$ cat src/rtl/ps2_rx.sv
// PS/2 device-to-host frame receiver: samples debounced data on clock falls and emits checked bytes.
// Optional inter-edge watchdog is enabled by defining PS2_RX_TIMEOUT_EN.
module ps2_rx #(
  parameter int unsigned TIMEOUT_W = 16
) (
  input  logic       clk,
  input  logic       rst_n,
  input  logic       ps2_clk,
  input  logic       ps2_data,
  output logic [7:0] data,
  output logic       valid,
  output logic       err
);

  typedef enum logic [1:0] {
    ST_IDLE   = 2'd0,
    ST_DATA   = 2'd1,
    ST_PARITY = 2'd2,
    ST_STOP   = 2'd3
  } state_e;

  state_e     state_q, state_d;
  logic       ps2_clk_q;
  logic [7:0] sh_q, sh_d;
  logic       par_q, par_d;
  logic [2:0] bit_cnt_q, bit_cnt_d;
  logic [7:0] data_q, data_d;
  logic       valid_q, valid_d;
  logic       err_q, err_d;
  logic       fall_s;
  logic       to_expired_s;

  // Byte plus parity bit must carry an odd number of ones.
  function automatic logic odd_parity_ok(input logic [7:0] b, input logic p);
    return ^{b, p};
  endfunction

  assign fall_s = ps2_clk_q & ~ps2_clk;

`ifdef PS2_RX_TIMEOUT_EN
  logic [TIMEOUT_W-1:0] to_cnt_q, to_cnt_d;

  // Watchdog counts idle cycles between falls while a frame is in progress.
  always_comb begin
    to_cnt_d = to_cnt_q;
    if ((state_q == ST_IDLE) || fall_s) begin
      to_cnt_d = '0;
    end else begin
      to_cnt_d = to_cnt_q + {{(TIMEOUT_W-1){1'b0}}, 1'b1};
    end
  end

  // Watchdog counter register.
  always_ff @(posedge clk) begin
    if (!rst_n) begin
      to_cnt_q <= '0;
    end else begin
      to_cnt_q <= to_cnt_d;
    end
  end

  assign to_expired_s = (state_q != ST_IDLE) && (&to_cnt_q) && !fall_s;
`else
  assign to_expired_s = 1'b0;
  if (TIMEOUT_W == 32'd0) begin : g_no_watchdog
  end
`endif

  // Frame FSM: advances only on a clock fall unless the watchdog expires.
  always_comb begin
    state_d   = state_q;
    sh_d      = sh_q;
    par_d     = par_q;
    bit_cnt_d = bit_cnt_q;
    data_d    = data_q;
    valid_d   = 1'b0;
    err_d     = 1'b0;
    if (to_expired_s) begin
      state_d = ST_IDLE;
      err_d   = 1'b1;
    end else if (fall_s) begin
      case (state_q)
        ST_IDLE: begin
          if (!ps2_data) begin
            state_d   = ST_DATA;
            bit_cnt_d = 3'd0;
          end else begin
            state_d = ST_IDLE;
          end
        end
        ST_DATA: begin
          sh_d      = {ps2_data, sh_q[7:1]};
          bit_cnt_d = bit_cnt_q + 3'd1;
          if (bit_cnt_q == 3'd7) begin
            state_d = ST_PARITY;
          end else begin
            state_d = ST_DATA;
          end
        end
        ST_PARITY: begin
          par_d   = ps2_data;
          state_d = ST_STOP;
        end
        ST_STOP: begin
          if (ps2_data && odd_parity_ok(sh_q, par_q)) begin
            data_d  = sh_q;
            valid_d = 1'b1;
          end else begin
            err_d = 1'b1;
          end
          state_d = ST_IDLE;
        end
        default: begin
          state_d = ST_IDLE;
        end
      endcase
    end else begin
      state_d = state_q;
    end
  end

  // State, datapath and registered strobes.
  always_ff @(posedge clk) begin
    if (!rst_n) begin
      state_q   <= ST_IDLE;
      ps2_clk_q <= 1'b1;
      sh_q      <= 8'h00;
      par_q     <= 1'b0;
      bit_cnt_q <= 3'd0;
      data_q    <= 8'h00;
      valid_q   <= 1'b0;
      err_q     <= 1'b0;
    end else begin
      state_q   <= state_d;
      ps2_clk_q <= ps2_clk;
      sh_q      <= sh_d;
      par_q     <= par_d;
      bit_cnt_q <= bit_cnt_d;
      data_q    <= data_d;
      valid_q   <= valid_d;
      err_q     <= err_d;
    end
  end

  assign data  = data_q;
  assign valid = valid_q;
  assign err   = err_q;

endmodule
$ cat config.mk
export PLATFORM = asap7
export DESIGN_NAME = ps2_rx
export DESIGN_NICKNAME = d
export VERILOG_FILES = /design/src/rtl/ps2_rx.sv
export SDC_FILE = /design/constraint.sdc
export NUM_CORES = 1
export LEC_CHECK = 0
export BUFFER_PORTS_ARGS = -buffer_cell BUFx4_ASAP7_75t_R
export CORE_UTILIZATION = 55
export CORNER = TC
export CTS_CLUSTER_SIZE = 24
export DETAILED_ROUTE_END_ITERATION = 8
export PLACE_DENSITY = 0.77
export SYNTH_ARGS = -nofsm -noshare
export SYNTH_HDL_FRONTEND = slang
export SYNTH_SLANG_ARGS = --single-unit
$ cat constraint.sdc
# times in ps, capacitances in fF
create_clock -name clk -period 283 [get_ports clk]
set_input_delay 56.6 -clock clk [delete_from_list [all_inputs] [get_ports clk]]
set_output_delay 56.6 -clock clk [all_outputs]
set_load 10 [all_outputs]
==> results of run 1 <==
-- logic make-up after synthesis --
logic type | Yosys count
compound gates | 33
simple gates | 29
buf+inv | 28
flops | 25
xor+xnor | 8
-- layout make-up --
class                      instances  share of cell area (%)
inverter                          22                   5.679
clock buffer                       4                   1.535
sequential                        25                   38.37
multi-input combinational         70                   39.29
tap                               38                   5.833
timing repair buffer              18                   9.286
-- registers in the layout, summed over array words and instances, names as in the netlist --
name       count
sh_q           8
valid          1
bit_cnt_q      3
par_q          1
data           8
err            1
ps2_clk_q      1
state_q        2
-- power by group --
| group | total [mW] | internal, mW | switching (mW) | leakage (nW) |
|---|---|---|---|---|
| registers | 0.109 | 0.107 | 0.00223 | 5.50 |
| logic | 0.0259 | 0.0121 | 0.0138 | 13.2 |
| clock network | 0.0449 | 0.0145 | 0.0305 | 0.273 |
-- per-stage QoR --
step           std cells  utilization, %  hold WS [ps]
2_1_floorplan        123               -         63.46
3_3_place_gp         173           67.53         69.55
3_5_place_dp         173           67.53         71.48
4_1_cts              177           68.58         30.22
5_1_grt              177           68.58         27.23
6_report             177           68.58         30.61
-- critical path, stage by stage, from the launching register on --
cell	delay, ps
DFFHQNx1	69
XNOR2x1	30
XNOR2x1	28
XNOR2x1	26
XNOR2x1	34
BUFx3	31
AO21x1	20
OA211x2	26
-- routing by layer --
layer	vias to the layer above	routed length, um	GRT usage [%]
M1	432	-	-
M2	546	107	12.79
M3	42	103	9.397
M4	8	14	1.739
M5	0	7	2.291
M6	0	0	0
M7	-	0	0
-- final timing paths --
check / startpoint / endpoint / slack, ps / cells after the start
worst max register to register: par_q$_SDFFE_PN0P_ / data[4]$_SDFFE_PN0P_ / 8 / 7
worst max-delay path: par_q$_SDFFE_PN0P_ / data[4]$_SDFFE_PN0P_ / 8 / 7
worst min register to register: bit_cnt_q[1]$_SDFFE_PN0P_ / bit_cnt_q[1]$_SDFFE_PN0P_ / 69 / 2
worst min-delay path: ps2_clk / ps2_clk_q$_SDFF_PN1_ / 31 / 2
-- placed cells by master, fill, tap and decap left out, drive strengths merged --
cell type / instances
AND3: 3
AND4: 2
AO21: 10
AOI21: 1
BUF: 22
DFFHQN: 25
INV: 22
NAND2: 13
NOR2: 2
OA21: 1
OA211: 20
OAI21: 1
OR2: 3
OR3: 6
XNOR2: 8
==> metrics.csv, run 1 <==
stage,metric,value,unit
run_status,status,completed,
worst_setup_path,CP Class,flip-flop to flip-flop,
synth,Mapped Area,16.36,sq um
clock_tree,worst skew pair latency,50,ps
clock_tree,clock root buffer,BUFx2,
place,Port Buffers,13,
finish,share of post-route cells with drive strength above 1,41.01,%
timing,crit path time final,275.5,ps
synth,Simple-Gate Fraction of Synth Area,15.69,%
clock_tree,CTS buffer count,3,
place,dpl hpwl,171,um
timing,Max Clk Rate,3630,MHz
timing,Final WS setup,7.542,ps
clock_tree,post-cts resize count,0,
detailed_routing,DRC violations left,0,
synth,Post-Syn Nets,127,
detailed_routing,DRT Pass-1 Iters,3,
synth,"Distinct cells, synth",19,
synth,synth top area cells,"DFFHQNx1 (45%), OA211x2 (14%), NAND2x1 (7.0%)",
place,Setup WS pre-CTS,9.663,ps
synth,Synth Flop Type,DFFHQNx1,
synth,post-synth top area cell,DFFHQNx1,
synth,largest family of logic cells by synthesized area,compound AO/OA/AOI/OAI gates,
synth,post-synthesis sequential area ratio,44.56,%
global_route,first-pass GRT wire length,400,um
die,die width,7.453,um
pwr,Worst VDD drop,0.004304,V
finish,area grow syn2layout,16.13,%
pwr,Lkg Pwr,18.95,nW
finish,nets,144,
clock_tree,CTS Sinks,25,
clock_tree,Worst-path clk slew,41,ps
synth,Syn Area/Cell,0.1330,sq um
die,Std-Cell Rows,19,
clock_tree,hold-fix buffer count after cts,0,
timing,Worst-Margin Slew,67.99,ps
synth,yosys warns,1,
pwr,power per cell area,9459,nW/um^2
synth,most frequent cell after synthesis,DFFHQNx1,
die,Core ar.,27.70,sq um
synth,area share of fa/ha/maj cells after synthesis,0,%
synth,post-synth top area share,44.56,%
finish,antenna cells,0,
clock_tree,Max Root-Sink Buffers,2,
timing,period utilisation layout,97.34,%
clock_tree,CTS tree,done,
die,die span in y,7.453,um
job,Max-Cap Viols,0,
global_route,gr ovfl total,0,
finish,number of fill cells,146,
detailed_routing,vias,1028,
finish,area of the multi-input gates,7.465,sq um
worst_setup_path,Worst Setup Start Kind,flip-flop,
synth,post-synthesis register bit count,25,
clock_tree,Setup Buffers After CTS,0,
clock_tree,htree depth,1,
place,area post-placement,18.71,sq um
timing,max-slew violations,0,
place,GP Congestion,0.4650,
finish,Final Cell Area,19.00,sq um
pwr,Tot Pwr,0.1797,mW
detailed_routing,detailed-route vias per instance,5.808,
global_route,number of global-route vias before repair,943,
timing,# setup viols final,0,
die,I/O pins,14,
timing,Slew HR,78.75,%
die,die area,55.55,sq um
global_route,largest net degree at the start of global routing,25,
worst_setup_path,crit-path max FO,6,
finish,FF/Latch Area,7.290,sq um
synth,cells after synthesis,123,
min_path,hold crit path type,input pin to flip-flop,
timing,RSZ-0062 raised after global routing,false,
timing,Hold Fails Final Rpt,0,
synth,asr flop ratio synth,0,%
worst_setup_path,"Req. time, crit path",321,ps
synth,Commonest cells post-synth,"DFFHQNx1 (25), OA211x2 (20), INVx1 (14)",
synth,xor/xnor cell area share of the yosys netlist,8.289,%
global_route,GRT Total Usage,5.323,%
die,Starting Density,59.05,%
synth,complex-gate fraction of the synthesized area,21.66,%
detailed_routing,Routed Antenna Nets,0,
detailed_routing,"wirelength, routed",232,um
detailed_routing,wire per inst,1.311,um
worst_setup_path,CP Capture Type,flip-flop,
timing,Final TNS setup,0,ps
worst_setup_path,WP data arrival,314,ps
timing,skew final,4.513,ps
detailed_routing,Iter 0 DRT Violations,30,
(Power assumes the default switching activity.)
==> inputs of run 2 (changes only) <==
Settings changed: CORE_MARGIN from default to 1.5, CORE_UTILIZATION 55 to 40, PLACE_DENSITY 0.77 to default.
==> metrics.csv, run 2 (synthesis gave the netlist of run 1 again) <==
stage,metric,value,unit,change
clock_tree,post-cts resize count,0,,unchanged
detailed_routing,Iter 0 DRT Violations,27,,-10%
finish,Finished Layout Cells,184,,+4.0%
timing,period utilisation layout,96.30,%,-1.0 points
timing,# setup viols final,0,,unchanged
detailed_routing,wire per inst,1.332,um,+1.6%
place,dpl hpwl,185.5,um,+8.5%
die,die span in y,9.395,um,+26%
pwr,Worst VDD drop,0.002590,V,-40%
worst_setup_path,CP max-delay cell,DFFHQNx1,,
worst_setup_path,crit-path max FO,10,,+4
pwr,P_int,0.1441,mW,+8.2%
die,I/O pins,14,,unchanged
timing,Hold Fails Final Rpt,0,,unchanged
job,Max-Cap Viols,0,,unchanged
worst_setup_path,CP Class,flip-flop to flip-flop,,
clock_tree,CTS tree,done,,
pwr,power per cell area,9956,nW/um^2,+5.3%
clock_tree,htree depth,1,,unchanged
timing,Max Clk Rate,3669,MHz,+1.1%
min_path,hold crit path type,input pin to flip-flop,,
pwr,Lkg Pwr,19.02,nW,+0.38%
finish,area grow syn2layout,17.82,%,
global_route,number of global-route vias before repair,908,,-3.7%
detailed_routing,DRC violations left,0,,unchanged
place,number of cells after detailed placement,180,,+4.0%
worst_setup_path,WP data arrival,311,ps,-2 ps
pwr,Tot Pwr,0.1919,mW,+6.8%
global_route,largest net degree at the start of global routing,25,,unchanged
die,die width,9.395,um,+26%
timing,skew final,4.719,ps,+0.2068 ps
pwr,Clock Power Share,30.0,%,+5.0 points
die,Core ar.,39.57,sq um,+43%
worst_setup_path,Slowest Stage Delay on Critical Path,73,ps,+4 ps
clock_tree,CTS Sinks,25,,unchanged
pwr,Flop pwr share,56.8,%,-3.8 points
worst_setup_path,"Cell Chain, Critical Path",XNOR2x1 -> XNOR2x1 -> XNOR2x1 -> XNOR2x1 -> BUFx3 -> AO21x1 -> OA211x2,,
clock_tree,worst skew pair latency,50,ps,about the same
global_route,first-pass GRT wire length,412,um,+3.0%
worst_setup_path,worst path bufs/invs,1,,unchanged
clock_tree,hold-fix buffer count after cts,0,,unchanged
finish,nets,143,,-0.69%
finish,"most common cell after layout, fill and taps aside",DFFHQNx1,,
worst_setup_path,Critical Path Most Common Cell,XNOR2x1,,
clock_tree,CTS buffer count,3,,unchanged
finish,antenna cells,0,,unchanged
global_route,GRT Total Usage,3.605,%,-1.7 points
die,die area,88.27,sq um,+59%
clock_tree,Setup Buffers After CTS,0,,unchanged
timing,Slew HR,77.88,%,-0.87 points
timing,Worst-Margin Slew,70.78,ps,+2.782 ps
detailed_routing,DRT Pass-1 Iters,3,,unchanged
place,Port Buffers,13,,unchanged
pwr,Switching Share,24.89,%,-0.98 points
worst_setup_path,"Req. time, crit path",322,ps,about the same
finish,share of post-route cells with drive strength above 1,40.58,%,-0.43 points
timing,crit path time final,272.5,ps,-2.941 ps
detailed_routing,detailed-route vias per instance,5.587,,-3.8%
detailed_routing,vias,1028,,unchanged
place,GP Congestion,0.4634,,-0.34%
finish,"commonest non-fill, non-tap cells in the layout","DFFHQNx1 (25), OA211x2 (20), INVx1 (14)",,
worst_setup_path,CP Capture Type,flip-flop,,
timing,max-slew violations,0,,unchanged
pwr,power share of the combinational group,13.2,%,-1.2 points
detailed_routing,Routed Antenna Nets,0,,unchanged
timing,Final TNS setup,0,ps,unchanged
die,Std-Cell Rows,23,,+4
die,Starting Density,41.34,%,-18 points
worst_setup_path,"delay-heaviest family, CP",XOR/XNOR gates,,
timing,RSZ-0062 raised after global routing,false,,
timing,hold slack final,29.79,ps,-0.8169 ps
detailed_routing,"wirelength, routed",245,um,+5.6%
run_status,status,completed,,
clock_tree,Max Root-Sink Buffers,2,,unchanged
clock_tree,clock root buffer,BUFx2,,
pwr,NetSw,0.04777,mW,+2.7%
worst_setup_path,Worst Setup Start Kind,flip-flop,,
clock_tree,Worst-path clk slew,44,ps,+2 ps
global_route,gr ovfl total,0,,unchanged
-- run 2: cell count changes in the layout (fill, tap and decap cells not counted) --
cell,before,now
BUFx2,4,3
BUFx3,5,4
BUFx10,0,1
-- run 2: worst paths after layout --
kind                                                 from                   endpoint  slack (ps)  depth (start not counted)
worst max register to register       sh_q[7]$_SDFFE_PN0P_       data[2]$_SDFFE_PN0P_          10                          7
worst min-delay path                              ps2_clk       ps2_clk_q$_SDFF_PN1_          30                          2
worst min register to register  bit_cnt_q[1]$_SDFFE_PN0P_  bit_cnt_q[1]$_SDFFE_PN0P_          69                          2
worst max-delay path                 sh_q[7]$_SDFFE_PN0P_       data[2]$_SDFFE_PN0P_          10                          7
-- run 2: power groups by stage --
stage               sequential, mW  clock [mW]  combinational (mW)
finish                       0.109      0.0576              0.0253
global route                 0.109      0.0619              0.0265
CTS                          0.109      0.0585              0.0254
detailed placement           0.114           0              0.0253
global placement             0.114           0              0.0251
floorplan                    0.114           0              0.0238
-- run 2: through the flow --
step                utilization, %  instance area (sq um)  worst slack [ps]
floorplan                        -                  16.36             25.79
global placement             47.64                  18.85             15.41
detailed placement           47.64                  18.85             12.35
CTS                          48.71                  19.27             9.538
global route                 48.71                  19.27             1.441
finish                       48.71                  19.27             10.48
-- run 2: final cells by class --
cell class / count / area [sq um]
Clock buffer: 4 / 0.4228
Fill cell: 227 / 20.30
Multi-Input combinational cell: 70 / 7.465
Timing Repair Buffer: 17 / 1.677
Inverter: 22 / 1.079
Sequential cell: 25 / 7.290
Tap cell: 46 / 1.341
-- run 2: per-layer routing --
| metal | share of wire, % | up-vias | GRT usage, % | wire length (um) |
|---|---|---|---|---|
| M7 | 0 | - | 0 | 0 |
| M6 | 0 | 0 | 0 | 0 |
| M5 | 3.7 | 0 | 1.583 | 9 |
| M4 | 7.8 | 12 | 1.295 | 19 |
| M3 | 43 | 40 | 6.206 | 105 |
| M2 | 45 | 546 | 8.631 | 110 |
| M1 | - | 430 | - | - |
==> inputs of run 3 (changes only) <==
Settings changed: RECOVER_POWER from default to 25.
==> metrics.csv, run 3 (synthesis gave the netlist of run 1 again) <==
stage,metric,value,unit,change
worst_setup_path,CP max-delay cell,DFFHQNx1,,
clock_tree,worst skew pair latency,50,ps,about the same
finish,number of fill cells,227,,unchanged
die,Std-Cell Rows,23,,unchanged
detailed_routing,DRC violations left,0,,unchanged
worst_setup_path,Setup crit end,data[2]$_SDFFE_PN0P_,,
timing,Final WS setup,10.37,ps,-0.1163 ps
die,Starting Density,41.34,%,unchanged
finish,nets,143,,unchanged
detailed_routing,wire per inst,1.326,um,-0.41%
timing,RSZ-0062 raised after global routing,false,,
detailed_routing,DRT Pass-1 Iters,4,,+1
place,Port Buffers,13,,unchanged
worst_setup_path,CP Class,flip-flop to flip-flop,,
timing,Final TNS setup,0,ps,unchanged
worst_setup_path,"delay-heaviest family, CP",XOR/XNOR gates,,
worst_setup_path,Worst Setup Start Kind,flip-flop,,
global_route,gr ovfl total,0,,unchanged
worst_setup_path,FF-to-FF path depth,7,,unchanged
detailed_routing,M3 WL post-DR,107,um,+1.9%
global_route,largest net degree at the start of global routing,25,,unchanged
finish,antenna cells,0,,unchanged
worst_setup_path,r2r endpoint,data[2]$_SDFFE_PN0P_,,
place,Setup WS pre-CTS,12.35,ps,unchanged
worst_setup_path,CP Capture Type,flip-flop,,
worst_setup_path,WP data arrival,311,ps,about the same
global_route,GRT Total Usage,3.605,%,unchanged
detailed_routing,M4 WL,17,um,-11%
die,die span in y,9.395,um,unchanged
detailed_routing,M2 WL,109,um,-0.91%
worst_setup_path,Worst R2R Start,sh_q[7]$_SDFFE_PN0P_,,
timing,Hold Fails Final Rpt,0,,unchanged
worst_setup_path,Slowest Stage Delay on Critical Path,72,ps,about the same
job,Max-Cap Viols,0,,unchanged
finish,share of post-route cells with drive strength above 1,40.58,%,unchanged
global_route,first-pass GRT wire length,412,um,unchanged
finish,area of the multi-input gates,7.465,sq um,unchanged
detailed_routing,"wirelength, routed",244,um,-0.41%
worst_setup_path,worst path bufs/invs,1,,unchanged
pwr,Tot Pwr,0.1912,mW,-0.35%
place,GP Congestion,0.4634,,unchanged
detailed_routing,detailed-route vias per instance,5.549,,-0.68%
worst_setup_path,crit-path max FO,10,,unchanged
detailed_routing,vias,1021,,-0.68%
pwr,Lkg Pwr,18.91,nW,-0.58%
worst_setup_path,"Cell Chain, Critical Path",XNOR2x1 -> XNOR2x1 -> XNOR2x1 -> XNOR2x1 -> BUFx3 -> AO21x1 -> OA211x2,,
worst_setup_path,Critical Path Most Common Cell,XNOR2x1,,
min_path,hold path start,ps2_clk,,
detailed_routing,Iter 0 DRT Violations,23,,-15%
place,dpl hpwl,185.5,um,unchanged
timing,max-slew violations,0,,unchanged
timing,Slew HR,78.06,%,+0.17 points
die,die width,9.395,um,unchanged
worst_setup_path,crit path launch,sh_q[7]$_SDFFE_PN0P_,,
timing,Worst-Margin Slew,70.22,ps,-0.5546 ps
clock_tree,CTS Sinks,25,,unchanged
timing,Max Clk Rate,3668,MHz,about the same
timing,crit path time final,272.6,ps,+0.1163 ps
pwr,power per cell area,9944,nW/um^2,-0.12%
global_route,number of global-route vias before repair,908,,unchanged
worst_setup_path,critical path depth,7,,unchanged
finish,"commonest non-fill, non-tap cells in the layout","DFFHQNx1 (25), OA211x2 (20), INVx1 (14)",,
worst_setup_path,"Req. time, crit path",321,ps,about the same
finish,"most common cell after layout, fill and taps aside",DFFHQNx1,,
run_status,status,completed,,
clock_tree,post-cts resize count,0,,unchanged
worst_setup_path,"reg-to-reg slack, setup",10,ps,about the same
timing,skew final,5.055,ps,+0.3358 ps
finish,area grow syn2layout,17.56,%,
finish,FF/Latch Area,7.290,sq um,unchanged
clock_tree,Max Root-Sink Buffers,2,,unchanged
clock_tree,htree depth,1,,unchanged
clock_tree,CTS tree,done,,
timing,period utilisation layout,96.34,%,about the same
clock_tree,hold-fix buffer count after cts,0,,unchanged
detailed_routing,Top Metal Used,M5,,
clock_tree,Setup Buffers After CTS,0,,unchanged
timing,# setup viols final,0,,unchanged
die,die area,88.27,sq um,unchanged
die,Core ar.,39.57,sq um,unchanged
clock_tree,clock root buffer,BUFx2,,
pwr,Worst VDD drop,0.002578,V,-0.43%
clock_tree,CTS buffer count,3,,unchanged
min_path,hold crit path type,input pin to flip-flop,,
clock_tree,Worst-path clk slew,44,ps,about the same
die,I/O pins,14,,unchanged
detailed_routing,Routed Antenna Nets,0,,unchanged
## run 3: area by class of cell
| type | instances | area share (%) |
|---|---|---|
| Multi-Input combinational cell | 70 | 38.82 |
| Sequential cell | 25 | 37.91 |
| Timing Repair Buffer | 17 | 8.491 |
| Tap cell | 46 | 6.975 |
| Inverter | 22 | 5.610 |
| Clock buffer | 4 | 2.199 |
## run 3: worst reg2reg max path, stage by stage, from the launching register on
cell and delay, ps:
DFFHQNx1 72, XNOR2x1 30, XNOR2x1 28, XNOR2x1 26
XNOR2x1 27, BUFx3 30, AO21x1 23, OA211x2 26
## run 3: worst min path at each step
stage | cells after the start | endpoint | slack [ps]
3_3_place_gp | 2 | bit_cnt_q[1]$_SDFFE_PN0P_ | 69
3_5_place_dp | 2 | bit_cnt_q[1]$_SDFFE_PN0P_ | 71
5_1_grt | 2 | ps2_clk_q$_SDFF_PN1_ | 25
2_1_floorplan | 2 | state_q[1]$_SDFFE_PN0P_ | 63
4_1_cts | 2 | ps2_clk_q$_SDFF_PN1_ | 29
6_report | 2 | ps2_clk_q$_SDFF_PN1_ | 30
## run 3: per-stage QoR
stage	instances	hold WS [ps]	util [%]	instance area [sq um]
final	184	29.82	48.60	19.23
after detailed placement	180	71.09	47.64	18.85
after global placement	180	69.37	47.64	18.85
after CTS	184	29.04	48.71	19.27
after floorplan	123	63.46	-	16.36
after global routing	184	25.26	48.60	19.23
## run 3: report_power, final
group	internal [mW]	switching, mW	total, mW
Clock	0.0258	0.0314	0.0572
Sequential	0.107	0.00237	0.109
Combinational	0.0115	0.0135	0.0251
## run 3: metal layers
metal / GRT usage, % / vias to the layer above
M6: 0 / 0
M3: 6.206 / 39
M7: 0 / -
M2: 8.631 / 540
M5: 1.583 / 0
M4: 1.295 / 12
M1: - / 430
